<file path="src/rtl/lpif_txrx_x4_q2_pkg.sv">
// rtl/lpif_txrx_x4_q2_pkg.sv - field map, word struct, gen1 mask and CRC-4 helper
package lpif_txrx_x4_q2_pkg;

  localparam int STATE_LSB     = 0;
  localparam int STATE_W       = 4;
  localparam int PROTID_LSB    = 4;
  localparam int PROTID_W      = 2;
  localparam int DATA_LSB      = 6;
  localparam int DATA_W        = 256;
  localparam int GEN1_DATA_W   = 128;
  localparam int DVALID_BIT    = 262;
  localparam int CRC_LSB       = 263;
  localparam int CRC_W         = 4;
  localparam int CRC_VALID_BIT = 267;
  localparam int VALID_BIT     = 268;
  localparam int WORD_W        = 269;

  // x^4 + x + 1 with the x^4 term implied
  localparam logic [CRC_W-1:0] CRC4_POLY = 4'h3;

  typedef struct packed {
    logic                valid;
    logic                crc_valid;
    logic [CRC_W-1:0]    crc;
    logic                dvalid;
    logic [DATA_W-1:0]   data;
    logic [PROTID_W-1:0] protid;
    logic [STATE_W-1:0]  state;
  } lpif_x4_q2_word_t;

  function automatic lpif_x4_q2_word_t gen1_mask(input lpif_x4_q2_word_t w, input logic gen2);
    lpif_x4_q2_word_t m;
    m = w;
    if (!gen2) m.data[DATA_W-1:GEN1_DATA_W] = '0;
    return m;
  endfunction

  function automatic logic [CRC_W-1:0] crc4(input logic [DATA_W-1:0] data);
    logic [CRC_W-1:0] c;
    c = '0;
    for (int i = 0; i < DATA_W; i++) begin
      if (c[CRC_W-1] ^ data[i]) c = {c[CRC_W-2:0], 1'b0} ^ CRC4_POLY;
      else                      c = {c[CRC_W-2:0], 1'b0};
    end
    return c;
  endfunction

endpackage

</file>
<file path="src/rtl/lpif_txrx_skid2.sv">
// rtl/lpif_txrx_skid2.sv - generic 2-entry ready/valid FIFO buffer
module lpif_txrx_skid2 #(
  parameter int WIDTH = 8
) (
  input  logic             clk,
  input  logic             rst,
  input  logic [WIDTH-1:0] in_data,
  input  logic             in_valid,
  output logic             in_ready,
  output logic [WIDTH-1:0] out_data,
  output logic             out_valid,
  input  logic             out_ready
);

  logic [WIDTH-1:0] mem [2];
  logic             wr_ptr;
  logic             rd_ptr;
  logic [1:0]       count;
  logic             push;
  logic             pop;

  assign in_ready  = (count < 2'd2);
  assign out_valid = (count != 2'd0);
  assign push      = in_valid & in_ready;
  assign pop       = out_valid & out_ready;
  assign out_data  = out_valid ? mem[rd_ptr] : '0;

  always_ff @(posedge clk) begin
    if (rst) begin
      count  <= 2'd0;
      wr_ptr <= 1'b0;
      rd_ptr <= 1'b0;
    end else begin
      if (push) begin
        mem[wr_ptr] <= in_data;
        wr_ptr      <= ~wr_ptr;
      end
      if (pop) rd_ptr <= ~rd_ptr;
      count <= count + {1'b0, push} - {1'b0, pop};
    end
  end

endmodule

</file>
<file path="src/rtl/lpif_txrx_x4_q2_slave_name.sv">
// rtl/lpif_txrx_x4_q2_slave_name.sv - LPIF x4/q2 slave unpack/pack; CRC check under LPIF_SLAVE_CRC_CHECK_EN
module lpif_txrx_x4_q2_slave_name
  import lpif_txrx_x4_q2_pkg::*;
(
  input  logic                clk_wr,
  input  logic                rst_wr,
  input  logic                m_gen2_mode,
  input  logic [WORD_W-1:0]   rxfifo_downstream_data,
  input  logic                rxfifo_downstream_rvalid,
  output logic                rxfifo_downstream_rready,
  output logic [STATE_W-1:0]  dstrm_state,
  output logic [PROTID_W-1:0] dstrm_protid,
  output logic [DATA_W-1:0]   dstrm_data,
  output logic                dstrm_dvalid,
  output logic [CRC_W-1:0]    dstrm_crc,
  output logic                dstrm_crc_valid,
  output logic                dstrm_valid,
  output logic                dstrm_out_vld,
  input  logic                dstrm_out_rdy,
  input  logic [STATE_W-1:0]  ustrm_state,
  input  logic [PROTID_W-1:0] ustrm_protid,
  input  logic [DATA_W-1:0]   ustrm_data,
  input  logic                ustrm_dvalid,
  input  logic [CRC_W-1:0]    ustrm_crc,
  input  logic                ustrm_crc_valid,
  input  logic                ustrm_valid,
  output logic [WORD_W-1:0]   txfifo_upstream_data,
  output logic                state_chg,
  output logic                crc_err,
  output logic [15:0]         crc_err_cnt
);

  logic [WORD_W-1:0]  head_bits;
  logic [WORD_W-1:0]  up_bits;
  lpif_x4_q2_word_t   head;
  lpif_x4_q2_word_t   up_word;
  logic               pop;
  logic [STATE_W-1:0] last_state;

  lpif_txrx_skid2 #(.WIDTH(WORD_W)) u_skid (
    .clk       (clk_wr),
    .rst       (rst_wr),
    .in_data   (rxfifo_downstream_data),
    .in_valid  (rxfifo_downstream_rvalid),
    .in_ready  (rxfifo_downstream_rready),
    .out_data  (head_bits),
    .out_valid (dstrm_out_vld),
    .out_ready (dstrm_out_rdy)
  );

  // Masking is applied on the head rather than on push so it tracks the live mode
  assign head = gen1_mask(lpif_x4_q2_word_t'(head_bits), m_gen2_mode);
  assign pop  = dstrm_out_vld & dstrm_out_rdy;

  assign dstrm_state     = head.state;
  assign dstrm_protid    = head.protid;
  assign dstrm_data      = head.data;
  assign dstrm_dvalid    = head.dvalid;
  assign dstrm_crc       = head.crc;
  assign dstrm_crc_valid = head.crc_valid;
  assign dstrm_valid     = head.valid;

  always_comb begin
    up_bits = '0;
    up_bits[STATE_LSB +: STATE_W]   = ustrm_state;
    up_bits[PROTID_LSB +: PROTID_W] = ustrm_protid;
    up_bits[DATA_LSB +: DATA_W]     = ustrm_data;
    up_bits[DVALID_BIT]             = ustrm_dvalid;
    up_bits[CRC_LSB +: CRC_W]       = ustrm_crc;
    up_bits[CRC_VALID_BIT]          = ustrm_crc_valid;
    up_bits[VALID_BIT]              = ustrm_valid;
  end

  assign up_word = gen1_mask(lpif_x4_q2_word_t'(up_bits), m_gen2_mode);

  always_ff @(posedge clk_wr) begin
    if (rst_wr) begin
      txfifo_upstream_data <= '0;
      last_state           <= '0;
      state_chg            <= 1'b0;
    end else begin
      txfifo_upstream_data <= up_word;
      state_chg            <= pop && (head.state != last_state);
      if (pop) last_state <= head.state;
    end
  end

`ifdef LPIF_SLAVE_CRC_CHECK_EN
  logic crc_mismatch;
  assign crc_mismatch = head.crc_valid && (crc4(head.data) != head.crc);

  always_ff @(posedge clk_wr) begin
    if (rst_wr) begin
      crc_err     <= 1'b0;
      crc_err_cnt <= '0;
    end else begin
      crc_err <= pop && crc_mismatch;
      if (pop && crc_mismatch && (crc_err_cnt != 16'hFFFF))
        crc_err_cnt <= crc_err_cnt + 16'd1;
    end
  end
`else
  assign crc_err     = 1'b0;
  assign crc_err_cnt = '0;
`endif

endmodule

</file>
<file path="config.mk">
export PLATFORM = ihp-sg13g2
export DESIGN_NAME = lpif_txrx_x4_q2_slave_name
export DESIGN_NICKNAME = d
export VERILOG_FILES = /design/src/rtl/lpif_txrx_x4_q2_pkg.sv /design/src/rtl/lpif_txrx_skid2.sv /design/src/rtl/lpif_txrx_x4_q2_slave_name.sv
export SDC_FILE = /design/constraint.sdc
export NUM_CORES = 1
export LEC_CHECK = 0
export BUFFER_PORTS_ARGS = -buffer_cell sg13g2_buf_4
export CORE_MARGIN = 18
export CORE_UTILIZATION = 40
export CTS_BUF_LIST = sg13g2_buf_8
export CTS_CLUSTER_SIZE = 7
export DETAILED_ROUTE_END_ITERATION = 16
export PLACE_DENSITY_LB_ADDON = 0.1
export SYNTH_ARGS = -nofsm -noshare
export SYNTH_HDL_FRONTEND = slang
export SYNTH_HIERARCHICAL = 1
export SYNTH_SLANG_ARGS = --single-unit
</file>
<file path="constraint.sdc">
create_clock -name clk_wr -period 1.5 [get_ports clk_wr]
set_input_delay 0.075 -clock clk_wr [delete_from_list [all_inputs] [get_ports clk_wr]]
set_output_delay 0.075 -clock clk_wr [all_outputs]
set_load 0.1 [all_outputs]
</file>
<file path="ihp-sg13g2_excerpts/config.mk">
# Excerpt of ihp-sg13g2/config.mk
# A value set with ?= is a default, which the design's own settings replace.
export DONT_USE_CELLS += \
sg13g2_lgcp_1 \
sg13g2_sighold \
sg13g2_slgcp_1 \
sg13g2_dfrbp_2
export IO_PLACER_V ?= Metal2
export IO_PLACER_H ?= Metal3
export MIN_ROUTING_LAYER    ?= Metal2
export MAX_ROUTING_LAYER    ?= Metal5
</file>
<file path="ihp-sg13g2_excerpts/tech.lef">
# Excerpt of ihp-sg13g2/lef/sg13g2_tech.lef
LAYER Metal2
  TYPE ROUTING ;
  DIRECTION VERTICAL ;
  PITCH 0.48 ;
  WIDTH 0.20 ;
END Metal2
LAYER Metal3
  TYPE ROUTING ;
  DIRECTION HORIZONTAL ;
  PITCH 0.42 ;
  WIDTH 0.20 ;
END Metal3
LAYER Metal4
  TYPE ROUTING ;
  DIRECTION VERTICAL ;
  PITCH 0.48 ;
  WIDTH 0.20 ;
END Metal4
LAYER Metal5
  TYPE ROUTING ;
  DIRECTION HORIZONTAL ;
  PITCH 0.42 ;
  WIDTH 0.20 ;
END Metal5
# Excerpt of ihp-sg13g2/lef/sg13g2_stdcell.lef
SITE CoreSite
  CLASS CORE ;
  SIZE 0.48 BY 3.78 ;
END CoreSite
</file>
<file path="ihp-sg13g2_excerpts/setRC.tcl">
# Excerpt of ihp-sg13g2/setRC.tcl
# Resistance in kohm and capacitance in pF, per um of wire. Final timing uses extracted values instead.
set_layer_rc -layer Metal2 -resistance 2.53519E-03 -capacitance 1.69121E-04
set_layer_rc -layer Metal3 -resistance 1.54329E-03 -capacitance 1.82832E-04
set_layer_rc -layer Metal4 -resistance 6.31424E-04 -capacitance 1.66454E-04
set_layer_rc -layer Metal5 -resistance 6.84051E-04 -capacitance 8.57431E-05
set_wire_rc -signal -resistance 2.07259E-03 -capacitance 1.73072E-04
set_wire_rc -clock -resistance 2.48603E-03 -capacitance 1.44812E-04
</file>
<file path="ihp-sg13g2_excerpts/cells.lib">
/* Parts of the Liberty data used for synthesis and timing (excerpt, values as in the source).
   Cells: for some kinds of gate, the type with the most instances after synthesis of run 1. It also
   covers part of the worst setup path after synthesis of run 1. Delay tables are given for some
   arcs of that path, cut to the rows and columns near its slews and loads. Of an arc's conditions,
   only those that set its delay on the path are kept. Other cells, attributes and tables are
   omitted. */
/* ihp-sg13g2/lib/sg13g2_stdcell_typ_1p20V_25C.lib */
library (sg13g2_stdcell_typ_1p20V_25C) {
  delay_model : table_lookup;
  capacitive_load_unit (1,pf);
  leakage_power_unit : "1pW";
  time_unit : "1ns";
  voltage_unit : "1V";
  input_threshold_pct_fall : 50;
  input_threshold_pct_rise : 50;
  nom_temperature : 25;
  nom_voltage : 1.2;
  output_threshold_pct_fall : 50;
  output_threshold_pct_rise : 50;
  slew_lower_threshold_pct_fall : 20;
  slew_lower_threshold_pct_rise : 20;
  slew_upper_threshold_pct_fall : 80;
  slew_upper_threshold_pct_rise : 80;
  operating_conditions (sg13g2_stdcell_typ_1p20V_25C) {
    process : 1;
    temperature : 25;
    voltage : 1.2;
  }
  lu_table_template (TIMING_DELAY_7x7ds1) {
    variable_1 : input_net_transition;
    variable_2 : total_output_net_capacitance;
  }
  cell (sg13g2_a21oi_1) {
    area : 9.072;
    cell_leakage_power : 114.477;
    pin (Y) {
      direction : "output";
      function : "!((A1*A2)+B1)";
      max_capacitance : 0.3;
      timing () {
        related_pin : "B1";
        timing_sense : negative_unate;
        timing_type : combinational;
        when : "(A1 * !A2)";
        cell_rise (TIMING_DELAY_7x7ds1) {
          index_1 ("0.0186, 0.0966");
          index_2 ("0.108, 0.18, 0.3");
          values ( \
            "0.667508, 1.08338, 1.7764", \
            "0.703854, 1.11994, 1.81422" \
          );
        }
      }
    }
    pin (A1) {
      direction : "input";
      capacitance : 0.00301392;
      rise_capacitance : 0.00298592;
      fall_capacitance : 0.00304192;
    }
    pin (A2) {
      direction : "input";
      capacitance : 0.00304949;
      rise_capacitance : 0.00309582;
      fall_capacitance : 0.00300316;
    }
    pin (B1) {
      direction : "input";
      capacitance : 0.00287829;
      rise_capacitance : 0.0029488;
      fall_capacitance : 0.00280779;
    }
  }
  cell (sg13g2_buf_16) {
    area : 45.36;
    pin (X) {
      direction : "output";
      function : "A";
      max_capacitance : 4.8;
      timing () {
        related_pin : "A";
        timing_sense : positive_unate;
        timing_type : combinational;
        cell_rise (TIMING_DELAY_7x7ds1) {
          index_1 ("0.0186, 0.0966");
          index_2 ("0.001, 0.3744");
          values ( \
            "0.0559696, 0.129942", \
            "0.09361, 0.168776" \
          );
        }
      }
    }
    pin (A) {
      direction : "input";
      capacitance : 0.0170499;
      rise_capacitance : 0.0173358;
      fall_capacitance : 0.016764;
    }
  }
  cell (sg13g2_dfrbpq_1) {
    area : 48.9888;
    cell_leakage_power : 510.516;
    pin (Q) {
      direction : "output";
      function : "IQ";
      max_capacitance : 0.3;
      timing () {
        related_pin : "CLK";
        timing_sense : non_unate;
        timing_type : rising_edge;
        cell_rise (TIMING_DELAY_7x7ds1) {
          index_1 ("0.0186, 0.0966");
          index_2 ("0.001, 0.0234");
          values ( \
            "0.156312, 0.221556", \
            "0.193883, 0.259702" \
          );
        }
      }
    }
    pin (CLK) {
      direction : "input";
      capacitance : 0.00276968;
      rise_capacitance : 0.00296935;
      fall_capacitance : 0.00253673;
    }
    pin (D) {
      direction : "input";
      capacitance : 0.00141962;
      rise_capacitance : 0.00140953;
      fall_capacitance : 0.00142972;
    }
    pin (RESET_B) {
      direction : "input";
      capacitance : 0.00508666;
      rise_capacitance : 0.00509659;
      fall_capacitance : 0.00507838;
    }
    ff (IQ,IQN) {
      clear : "RESET_B'";
      clocked_on : "CLK";
      next_state : "D";
    }
  }
  cell (sg13g2_mux2_1) {
    area : 18.144;
    cell_leakage_power : 246.339;
    pin (X) {
      direction : "output";
      function : "(!S*A0)+(S*A1)";
      max_capacitance : 0.3;
    }
    pin (A0) {
      direction : "input";
      capacitance : 0.00278055;
      rise_capacitance : 0.00282301;
      fall_capacitance : 0.00273808;
    }
    pin (A1) {
      direction : "input";
      capacitance : 0.00288461;
      rise_capacitance : 0.0029269;
      fall_capacitance : 0.00284232;
    }
    pin (S) {
      direction : "input";
      capacitance : 0.00505031;
      rise_capacitance : 0.00509659;
      fall_capacitance : 0.00500403;
    }
  }
  cell (sg13g2_nor3_1) {
    area : 9.072;
    pin (Y) {
      direction : "output";
      function : "!(A+B+C)";
      max_capacitance : 0.3;
      timing () {
        related_pin : "C";
        timing_sense : negative_unate;
        timing_type : combinational;
        cell_fall (TIMING_DELAY_7x7ds1) {
          index_1 ("0.0966, 0.174");
          index_2 ("0.001, 0.0234");
          values ( \
            "0.0474234, 0.119443", \
            "0.0598103, 0.153787" \
          );
        }
      }
    }
    pin (A) {
      direction : "input";
      capacitance : 0.00301098;
      rise_capacitance : 0.00297013;
      fall_capacitance : 0.00305182;
    }
    pin (B) {
      direction : "input";
      capacitance : 0.00302226;
      rise_capacitance : 0.00301265;
      fall_capacitance : 0.00303188;
    }
    pin (C) {
      direction : "input";
      capacitance : 0.00289876;
      rise_capacitance : 0.00297618;
      fall_capacitance : 0.00282134;
    }
  }
}
</file>
# == The excerpt's cells in the synthesized netlist of run 1 ==
# synth_cell_usage
lib_cell,count,area_um2
dfrbpq_1,817,40023.8
mux2_1,539,9779.6
a21oi_1,274,2485.7
buf_16,59,2676.2
nor3_1,1,9.1
types not in the excerpt (21),1132,9990.0
total,2822,64964.6

# == Cell delays on the worst setup path before layout of run 1 ==
# OpenSTA, ideal clock, no wires.
# synth_launch
kind,flip-flop to flip-flop
launch_clk_at_ns,0.0000
# synth_arcs
lib_cell,pins,edge_in_out,input_transition_ns,load_pF,arc_delay_ns
dfrbpq_1,CLK -> Q,rise -> rise,0.0000,0.0173,0.1948
buf_16,A -> X,rise -> rise,0.0798,0.0180,0.0889
nor2_1,A -> Y,rise -> fall,0.0214,0.0026,0.0298
buf_2,A -> X,fall -> fall,0.0202,0.0227,0.0910
buf_1,A -> X,fall -> fall,0.0472,0.0281,0.1309
a21oi_1,B1 -> Y,fall -> rise,0.0939,0.1081,0.7034
xor2_1,B -> X,rise -> fall,0.9027,0.0030,0.1893
nor4_1,A -> Y,fall -> rise,0.1520,0.0030,0.1770
nor3_1,C -> Y,rise -> fall,0.1288,0.0014,0.0541
# synth_capture
arrival_time_ns,1.6593
required_time_ns,1.3752
path_slack_ns,-0.2840

==> results.py, run 1 <==
metrics = {
    "sta": {
        "setup_violations": 10,
        "period_needed_ns": 1.53,
        "fin_crit_sh": 1.02,
        "worstMarginPinSlew_ns": 0.264,
        "maxSlewViolCount": 0,
        "rsz0062_at_grt": "true",
        "worst_slack_ns": -0.0295,
        "slew_headroom": 0.895,
        "max_freq_mhz": 654,
        "final-hold-violation-count": 0,
        "drv_fanout": 1,
        "finalClockSkew_ns": 0.0116,
    },
    "placed_design": {
        "dp.cells": 4861,
        "place.gp.congestion": 0.578,
        "place_area_um2": 85600,
        "io_buffer_count": 1083,
        "hpwl_um": 144000,
    },
    "cells_and_area": {
        "syn2layout_area_growth_pct": 64.9,
        "drive_above_1_share": 0.325,
        "nets": 6152,
        "instances_no_fill": 5620,
        "fin_area_um2": 107000,
    },
    "die": {
        "core_area_um2": 161000,
        "dieArea_um2": 193000,
        "rows": 106,
        "initial_utilization": 0.403,
        "taps": 0,
        "die_x_um": 439,
        "die_h_um": 439,
        "io_pins": 1101,
    },
    "worst_setup_path": {
        "cp-end-kind": "primary output",
        "path_class": "flip-flop to primary output",
        "r2r_start": "u_skid/count[1]$_SDFF_PP0_",
        "worstPathArrival_ns": 1.45,
        "cp_top_family": "buffers and inverters",
        "r2r_end": "u_skid/mem[0][90]$_DFFE_PP_",
        "cp_slowest_cell": "dfrbpq_2",
        "critPathMaxFanout": 8,
        "required_ns": 1.42,
        "cp.depth": 8,
        "cp_cell_sequence": "buf_16 -> buf_8 -> buf_16 -> buf_8 -> nand2b_1 -> a21oi_2 -> and2_2 -> buf_16",
        "path_common_cell": "buf_16",
        "reg2regPathDepth": 7,
        "cp_slowest_stage_delay_ns": 0.24,
        "setup.worst_path.end": "dstrm_data[158]",
        "crit_path_start_kind": "flip-flop",
        "r2r_setup_slack_ns": 0.12,
        "cp.buffers_inverters": 5,
    },
    "clock_tree": {
        "cts.htree.levels": 5,
        "cts.sinks": 817,
        "clock_path_buffers": 4,
        "cts_root_buf": "buf_8",
        "clk_pin_slew_worst_paths_ns": 0.03,
        "cts_tree": "built",
        "insertion_delay_ns": 0.44,
        "numCtsBuffers": 166,
    },
    "route": {
        "drt-metal2-wl_um": 98800,
        "vias": 28364,
        "viasPerCell": 5.05,
        "metal4_length_um": 4780,
        "wl_per_cell_um": 33.4,
        "firstDrtPassIters": 4,
        "wirelength_um": 188000,
        "highest_layer": "Metal5",
        "ant_nets": 0,
        "dr_wl_metal3_um": 83800,
        "drc_errors": 0,
        "dr.first_iter.drc_count": 1514,
    },
    "yosys": {
        "ys_ff_latch": 817,
        "synth_cells": 2822,
        "ys_types": 26,
        "ys_seq_area_frac": 0.616,
        "avgSynthCellArea_um2": 23.0,
        "yosysWarningCount": 4,
        "synthesis.area_um2": 65000,
    },
    "worst_hold_path": {
        "hp-start": "ustrm_data[192]",
        "hp-class": "primary input to flip-flop",
    },
    "outcome": {
        "status": "complete, but fails checks",
        "violations": "max-fanout violations, negative setup slack",
    },
    "power_and_ir_drop": {
        "peakVddDrop_uv": 12200,
        "p_leak_uw": 4.63,
        "p_per_area_nw_per_um2": 606,
    },
    "global_routing": {
        "grt_pass1_vias": 30022,
        "globalRouteOverflowTotal": 0,
        "antenna_found_initial": 4,
        "grt_max_degree": 17,
        "grt_usage": 0.120,
        "grt_pass1_wl_um": 257000,
    },
    "run": {
        "cap_viol_max_count": 0,
    },
}
==> kinds of logic after synthesis <==
logic type	count (synthesis)	share of synthesized area
muxes	539	0.151
and+or+nand+nor	958	0.126
other	3	0.000335
AOI/OAI and AO/OA	277	0.0387
xor gates and xnor gates	6	0.00134
buffers and inverters	222	0.0666
DFF	817	0.616
==> per-stage QoR <==
step                total power, uW   util  setup slack, ns  setup TNS (ns)  hold slack, ns
finish                        65000  0.664          -0.0295          -0.106           0.160
global route                  67000  0.664           -0.185          -25.10          0.0720
CTS                           64400  0.647           -0.108           -8.99          0.0820
detailed placement            47200  0.530            0.150               0           0.226
global placement              47100  0.530            0.182               0           0.225
floorplan                     43900      -           0.0481               0           0.162
==> state kept, by name, summed over array words and instances, names as in the netlist, named ones only <==
signal,count
state_chg,1
u_skid/mem,538
last_state,4
u_skid/wr_ptr,1
u_skid/count,2
u_skid/rd_ptr,1
txfifo_upstream_data,269
==> metal layers <==
layer,vias up,track usage
Metal1,14771,-
Metal2,13071,0.290
Metal3,504,0.194
Metal4,18,0.00443
Metal5,-,0.0000883
==> worst min-delay path by stage <==
stage                                                end  slack (ns)  cells after the start
global placement    txfifo_upstream_data[172]$_SDFF_PP0_        0.23                      2
detailed placement  txfifo_upstream_data[205]$_SDFF_PP0_        0.23                      2
finish              txfifo_upstream_data[198]$_SDFF_PP0_        0.16                      3
CTS                 txfifo_upstream_data[158]$_SDFF_PP0_        0.08                      3
global route         txfifo_upstream_data[68]$_SDFF_PP0_        0.07                      3
floorplan           txfifo_upstream_data[134]$_SDFF_PP0_        0.16                      1
==> area by class of cell <==
| cell class | instances | area [um2] |
|---|---|---|
| diodes | 1 | 5.44 |
| inverters | 3 | 18.1 |
| fillers | 7108 | 54200 |
| clock buffers | 177 | 4170 |
| tie cells | 834 | 6050 |
| flip-flops and latches | 817 | 40000 |
| repair buffers | 2007 | 34700 |
| clock inverters | 1 | 7.26 |
| multi-input cells | 1780 | 22100 |
==> worst reg2reg max path, stage delays in order, from the launching register on <==
cell      delay (ns)
dfrbpq_2        0.18
buf_1           0.11
nand2b_2        0.16
nor3_2          0.15
buf_8           0.14
buf_2           0.14
buf_1           0.19
mux2_1          0.19
==> cell usage after synthesis (all sizes together) <==
cell type  number  area, um2
a21oi         274       2490
a22oi           1       10.8
and2          256       2320
buf           219       4310
dfrbpq        817      40000
inv             3       16.3
mux2          539       9780
nand2         274       1990
nand2b        271       2460
nand3           4       36.3
nor2            5       36.3
nor2b         144       1310
nor3            3       41.7
nor4            1       10.9
o21ai           2       18.1
tiehi           2       14.5
tielo           1       7.26
xnor2           1       14.5
xor2            5       72.6
==> layout by cell type (no fill, tap or decap), drive strengths merged, types with 2 or more instances in the layout <==
master and count:
nor3 3, and2 256, nand2 274, mux2 539, inv 4, nand3 4
dlygate4sd3 547, tiehi 817, dfrbpq 817, buf 1637, tielo 17, xor2 5
a21oi 274, nor2b 144, o21ai 2, nand2b 271, nor2 5
==> power breakdown <==
part | total [uW] | internal (uW) | switching, uW
registers | 36400 | 34900 | 1490
logic | 13800 | 6870 | 6920
clock network | 14800 | 8690 | 6100
==> repair_timing <==
item	4_1_cts	5_1_grt
pin swaps	138	132
setup endpoints to repair	270	281
setup buffers	12	23
gates resized for setup	749	257
hold buffers	547	0
hold endpoints to repair	817	0
Power figures use the tool's default switching activity.
==> inputs of run 2 (changes only) <==
==> constraint.sdc (replaced) <==
create_clock -name clk_wr -period 1.5 [get_ports clk_wr]
set_input_delay 0.075 -clock clk_wr [delete_from_list [all_inputs] [get_ports clk_wr]]
set_output_delay 0.075 -clock clk_wr [all_outputs]
set_load 0.02 [all_outputs]
==> results.py, run 2 (same netlist as run 1, synthesis figures left out) <==
metrics = {
    "outcome": {
        "status": "complete, but fails checks",
        "violations": "max-fanout violations",
    },
    "route": {
        "ant_nets": 0,
        "viasPerCell": 5.00,
        "firstDrtPassIters": 4,
        "wl_per_cell_um": 33.4,
        "vias": 28126,
        "wirelength_um": 188000,
        "dr.first_iter.drc_count": 1325,
        "drc_errors": 0,
    },
    "power_and_ir_drop": {
        "p_sw_frac": 0.188,
        "p_leak_uw": 4.65,
        "p_seq_frac": 0.589,
        "p_per_area_nw_per_um2": 585,
        "combPwrFrac": 0.172,
        "p_int_uw": 50100,
        "netSwitchingPower_uw": 11600,
        "peakVddDrop_uv": 13300,
        "clockPowerShare": 0.239,
    },
    "worst_hold_path": {
        "hold_depth": 3,
        "hp-class": "primary input to flip-flop",
        "hp-start": "ustrm_data[40]",
        "min_to": "txfifo_upstream_data[46]$_SDFF_PP0_",
    },
    "cells_and_area": {
        "top_register": "u_skid/mem",
        "top_regs": "u_skid/mem x538, txfifo_upstream_data x269, last_state x4",
        "nets": 6152,
        "final_common_cell": "buf_4",
        "layout_common_cells": "buf_4, tiehi, dfrbpq_1",
        "instances_no_fill": 5622,
        "syn2layout_area_growth_pct": 62.3,
        "drive_above_1_share": 0.318,
        "largest_reg_flops": 538,
    },
    "sta": {
        "setup_violations": 0,
        "worstMarginPinSlew_ns": 0.285,
        "drv_fanout": 1,
        "fin_crit_sh": 0.998,
        "max_freq_mhz": 668,
        "fin_setup_tns_ns": 0,
        "finalClockSkew_ns": 0.0101,
        "period_needed_ns": 1.50,
        "hold_ws_ns": 0.158,
        "maxSlewViolCount": 0,
        "slew_headroom": 0.886,
        "final-hold-violation-count": 0,
        "rsz0062_at_grt": "true",
    },
    "clock_tree": {
        "cts.sinks": 817,
        "cts_tree": "built",
        "clk_pin_slew_worst_paths_ns": 0.03,
        "numCtsBuffers": 166,
        "cts.htree.levels": 5,
        "insertion_delay_ns": 0.45,
        "clock_path_buffers": 4,
        "cts_root_buf": "buf_8",
    },
    "global_routing": {
        "grt_max_degree": 17,
        "globalRouteOverflowTotal": 0,
        "grt_pass1_wl_um": 257000,
        "grt_pass1_vias": 30151,
        "antenna_found_initial": 7,
        "grt_usage": 0.120,
    },
    "die": {
        "core_area_um2": 161000,
        "taps": 0,
        "die_h_um": 439,
        "die_x_um": 439,
        "initial_utilization": 0.403,
        "dieArea_um2": 193000,
        "rows": 106,
        "io_pins": 1101,
    },
    "worst_setup_path": {
        "path_common_cell": "buf_16",
        "cp.depth": 9,
        "path_class": "flip-flop to primary output",
        "required_ns": 1.42,
        "critPathMaxFanout": 8,
        "cp-end-kind": "primary output",
        "cp.buffers_inverters": 7,
        "r2r_start": "u_skid/count[1]$_SDFF_PP0_",
        "cp_slowest_stage_delay_ns": 0.19,
        "crit_path_start_kind": "flip-flop",
        "cp_slowest_cell": "dfrbpq_2",
        "worstPathArrival_ns": 1.42,
        "r2r_end": "u_skid/mem[1][124]$_DFFE_PP_",
        "cp_cell_sequence": "buf_2 -> buf_8 -> buf_16 -> buf_16 -> buf_16 -> buf_16 -> nand2b_1 -> a21oi_2 -> buf_8",
        "reg2regPathDepth": 8,
        "r2r_setup_slack_ns": 0.06,
        "cp_top_family": "buffers and inverters",
    },
    "placed_design": {
        "place.gp.congestion": 0.598,
        "io_buffer_count": 1083,
        "hpwl_um": 147000,
        "dp.cells": 4851,
    },
    "run": {
        "cap_viol_max_count": 0,
    },
}
run 2: cell types whose count changed in the layout (fill, tap and decap cells not counted), sizes merged:
cell | before | now
antennanp | 1 | 3
dlygate4sd3 | 547 | 549
buf | 1637 | 1635
run 2: power groups by stage:
stage	combinational (uW)	clock [uW]	sequential, uW
floorplan	4890	0	36200
global placement	7700	0	36500
detailed placement	7780	0	36600
CTS	9710	14900	36300
global route	11300	15800	36600
finish	10600	14800	36300
run 2: worst min-delay path, cell delays in order:
cell and delay [ns]:
dlygate4sd3_1 0.36, buf_4 0.08, nor2b_1 0.06
run 2: repair_timing:
item	in CTS	in global routing
setup endpoints to repair	269	458
setup buffers	18	25
resized for setup	511	358
pin swaps	109	114
endpoints found under the hold margin	815	0
hold buffers	549	0
run 2: worst max path at each step:
stage                                     startpoint                     endpoint  slack [ns]
final                                      flip-flop               dstrm_data[40]       0.003
after global routing                       flip-flop               dstrm_data[40]       -0.16
after CTS                                  flip-flop              dstrm_data[188]       -0.10
after detailed placement  u_skid/count[1]$_SDFF_PP0_  u_skid/mem[1][53]$_DFFE_PP_        0.09
after global placement    u_skid/count[1]$_SDFF_PP0_  u_skid/mem[1][86]$_DFFE_PP_         0.1
after floorplan           u_skid/count[1]$_SDFF_PP0_         state_chg$_SDFF_PP0_        0.28
run 2: through the flow:
| stage | area, um2 | worst slack [ns] | util | power [uW] |
|---|---|---|---|---|
| CTS | 102000 | -0.104 | 0.633 | 60900 |
| floorplan | 71000 | 0.278 | - | 41100 |
| global route | 105000 | -0.163 | 0.654 | 63800 |
| detailed placement | 85500 | 0.0889 | 0.530 | 44400 |
| global placement | 85500 | 0.0968 | 0.530 | 44200 |
| finish | 105000 | 0.00325 | 0.654 | 61700 |
run 2: area by class of cell:
| class | count | area, um2 |
|---|---|---|
| tie | 834 | 6050 |
| multi-input combinational | 1780 | 21900 |
| sequential | 817 | 40000 |
| antenna | 3 | 16.3 |
| clock buffer | 177 | 4170 |
| inverter | 3 | 18.1 |
| timing repair buffer | 2007 | 33200 |
| fill | 7309 | 55900 |
| clock inverter | 1 | 7.26 |
run 2: layer usage:
layer   vias to the layer above  wire [um]  global-route usage
Metal1                    14765          -                   -
Metal2                    12946      96800               0.282
Metal3                      401      86800               0.202
Metal4                       14       4210             0.00376
Metal5                        -        107                   0
==> inputs of run 3 (changes only) <==
--- a/config.mk
+++ b/config.mk
@@ -8,7 +8,6 @@
 export BUFFER_PORTS_ARGS = -buffer_cell sg13g2_buf_4
 export CORE_MARGIN = 18
 export CORE_UTILIZATION = 40
-export CTS_BUF_LIST = sg13g2_buf_8
 export CTS_CLUSTER_SIZE = 7
 export DETAILED_ROUTE_END_ITERATION = 16
 export PLACE_DENSITY_LB_ADDON = 0.1
==> results.py, run 3 (same netlist as run 1, synthesis figures left out) <==
metrics = {
    "power_and_ir_drop": {
        "p_total_uw": 71200,
        "p_int_uw": 58200,
        "p_per_area_nw_per_um2": 664,
        "p_leak_uw": 4.61,
        "peakVddDrop_uv": 22600,
        "p_seq_frac": 0.511,
        "clockPowerShare": 0.348,
        "p_sw_frac": 0.182,
        "combPwrFrac": 0.141,
        "netSwitchingPower_uw": 13000,
    },
    "worst_setup_path": {
        "critPathMaxFanout": 8,
        "r2r_setup_slack_ns": 0.08,
        "reg2regPathDepth": 8,
        "path_common_cell": "buf_8",
        "path_class": "flip-flop to primary output",
        "crit_path_start_kind": "flip-flop",
        "cp_cell_sequence": "buf_2 -> buf_8 -> buf_4 -> buf_8 -> buf_2 -> nand2_1 -> a21oi_2 -> buf_8",
        "required_ns": 1.42,
        "cp.buffers_inverters": 6,
        "setup.worst_path.end": "dstrm_data[11]",
        "cp_top_family": "buffers and inverters",
        "r2r_start": "u_skid/count[1]$_SDFF_PP0_",
        "cp-end-kind": "primary output",
        "cp.depth": 8,
        "worstPathArrival_ns": 1.37,
        "cp_slowest_cell": "dfrbpq_2",
        "r2r_end": "u_skid/mem[0][164]$_DFFE_PP_",
        "cp_slowest_stage_delay_ns": 0.22,
    },
    "sta": {
        "drv_fanout": 1,
        "slew_headroom": 0.895,
        "setup_violations": 0,
        "worstMarginPinSlew_ns": 0.264,
        "fin_crit_sh": 0.964,
        "period_needed_ns": 1.45,
        "hold_ws_ns": 0.122,
        "final-hold-violation-count": 0,
        "worst_slack_ns": 0.0546,
        "max_freq_mhz": 692,
        "rsz0062_at_grt": "true",
        "finalClockSkew_ns": 0.0124,
        "maxSlewViolCount": 0,
    },
    "die": {
        "core_area_um2": 161000,
        "die_h_um": 439,
        "die_x_um": 439,
        "rows": 106,
        "taps": 0,
        "initial_utilization": 0.403,
        "io_pins": 1101,
        "dieArea_um2": 193000,
    },
    "global_routing": {
        "globalRouteOverflowTotal": 0,
        "grt_pass1_vias": 30333,
        "grt_pass1_wl_um": 263000,
        "grt_max_degree": 17,
        "antenna_found_initial": 6,
        "grt_usage": 0.123,
    },
    "route": {
        "viasPerCell": 5.08,
        "vias": 28417,
        "wirelength_um": 191000,
        "metal4_length_um": 4270,
        "dr.first_iter.drc_count": 1515,
        "wl_per_cell_um": 34.1,
        "drc_errors": 0,
        "dr_wl_metal3_um": 87600,
        "drt-metal2-wl_um": 98700,
        "firstDrtPassIters": 5,
        "ant_nets": 0,
    },
    "cells_and_area": {
        "final_common_cell": "buf_4",
        "nets": 6129,
        "layout_common_cells": "buf_4, tiehi, dfrbpq_1",
        "top_regs": "u_skid/mem x538, txfifo_upstream_data x269, last_state x4",
        "drive_above_1_share": 0.307,
        "top_register": "u_skid/mem",
        "largest_reg_flops": 538,
        "syn2layout_area_growth_pct": 64.9,
    },
    "placed_design": {
        "place.gp.congestion": 0.598,
        "hpwl_um": 147000,
        "io_buffer_count": 1083,
        "pre_cts_ws_ns": 0.0889,
    },
    "clock_tree": {
        "insertion_delay_ns": 0.41,
        "clk_pin_slew_worst_paths_ns": 0.02,
        "cts.htree.levels": 5,
        "cts_tree": "built",
        "numCtsBuffers": 166,
        "cts.sinks": 817,
        "clock_path_buffers": 4,
        "cts_root_buf": "buf_16",
    },
    "worst_hold_path": {
        "hp-class": "primary input to flip-flop",
    },
    "outcome": {
        "status": "complete, but fails checks",
        "violations": "max-fanout violations",
    },
    "run": {
        "cap_viol_max_count": 0,
    },
}
-- run 3: cell types whose count changed in the layout (fill, tap and decap cells not counted), moves of 7 or more --
cell	before	now
a21oi_1	51	89
a21oi_2	223	185
buf_16	62	216
buf_8	454	178
buf_4	918	1023
buf_2	67	60
-- run 3: how the worst min path moves through the flow --
stage | start | to | slack (ns) | cells past startpoint
final | m_gen2_mode | txfifo_upstream_data[230]$_SDFF_PP0_ | 0.12 | 3
after global routing | ustrm_data[61] | txfifo_upstream_data[67]$_SDFF_PP0_ | 0.09 | 3
after CTS | m_gen2_mode | txfifo_upstream_data[230]$_SDFF_PP0_ | 0.07 | 3
after detailed placement | ustrm_data[149] | txfifo_upstream_data[155]$_SDFF_PP0_ | 0.23 | 2
after global placement | ustrm_data[239] | txfifo_upstream_data[245]$_SDFF_PP0_ | 0.22 | 2
after floorplan | ustrm_data[128] | txfifo_upstream_data[134]$_SDFF_PP0_ | 0.16 | 1
-- run 3: per-stage QoR --
step / utilization / TNS, ns / cells / instance area [um2]
floorplan: - / 0 / 3653 / 71000
global placement: 0.530 / 0 / 4851 / 85500
detailed placement: 0.530 / 0 / 4851 / 85500
CTS: 0.649 / -1.79 / 5589 / 105000
global route: 0.664 / -5.98 / 5597 / 107000
finish: 0.664 / 0 / 5598 / 107000
-- run 3: final cells by class --
type,count,area (um2)
flip-flops and latches,817,40000
inverters,3,16.3
diodes,2,10.9
clock inverters,1,7.26
tie cells,834,6050
clock buffers,177,8030
multi-input cells,1780,21700
repair buffers,1984,31300
fillers,7108,54200
-- run 3: timing repair --
action,CTS,global route
setup endpoints to repair,267,391
resized for setup,359,289
setup buffers,13,9
pin swaps,69,49
hold buffers,548,0
endpoints found under the hold margin,814,0
-- run 3: metal layers --
layer | vias up | share of wire | track usage
Metal5 | - | 0.00069 | 0
Metal4 | 20 | 0.022 | 0.00482
Metal3 | 398 | 0.46 | 0.204
Metal2 | 13281 | 0.52 | 0.291
Metal1 | 14718 | - | -
-- run 3: power groups by stage --
stage | Sequential, uW | Clock, uW | Combinational, uW
final | 36400 | 24800 | 10100
after detailed placement | 36600 | 0 | 7780
after global placement | 36500 | 0 | 7700
after floorplan | 36200 | 0 | 4890
after global routing | 36700 | 25800 | 10800
after CTS | 36400 | 24900 | 9420
-- run 3: worst reg2reg max path: stages (launching register included) --
cell and delay (ns):
dfrbpq_2 0.18, buf_1 0.10, nand2b_2 0.16, nor3_2 0.14, buf_8 0.11, buf_8 0.09, buf_1 0.08, buf_1 0.22
mux2_1 0.22
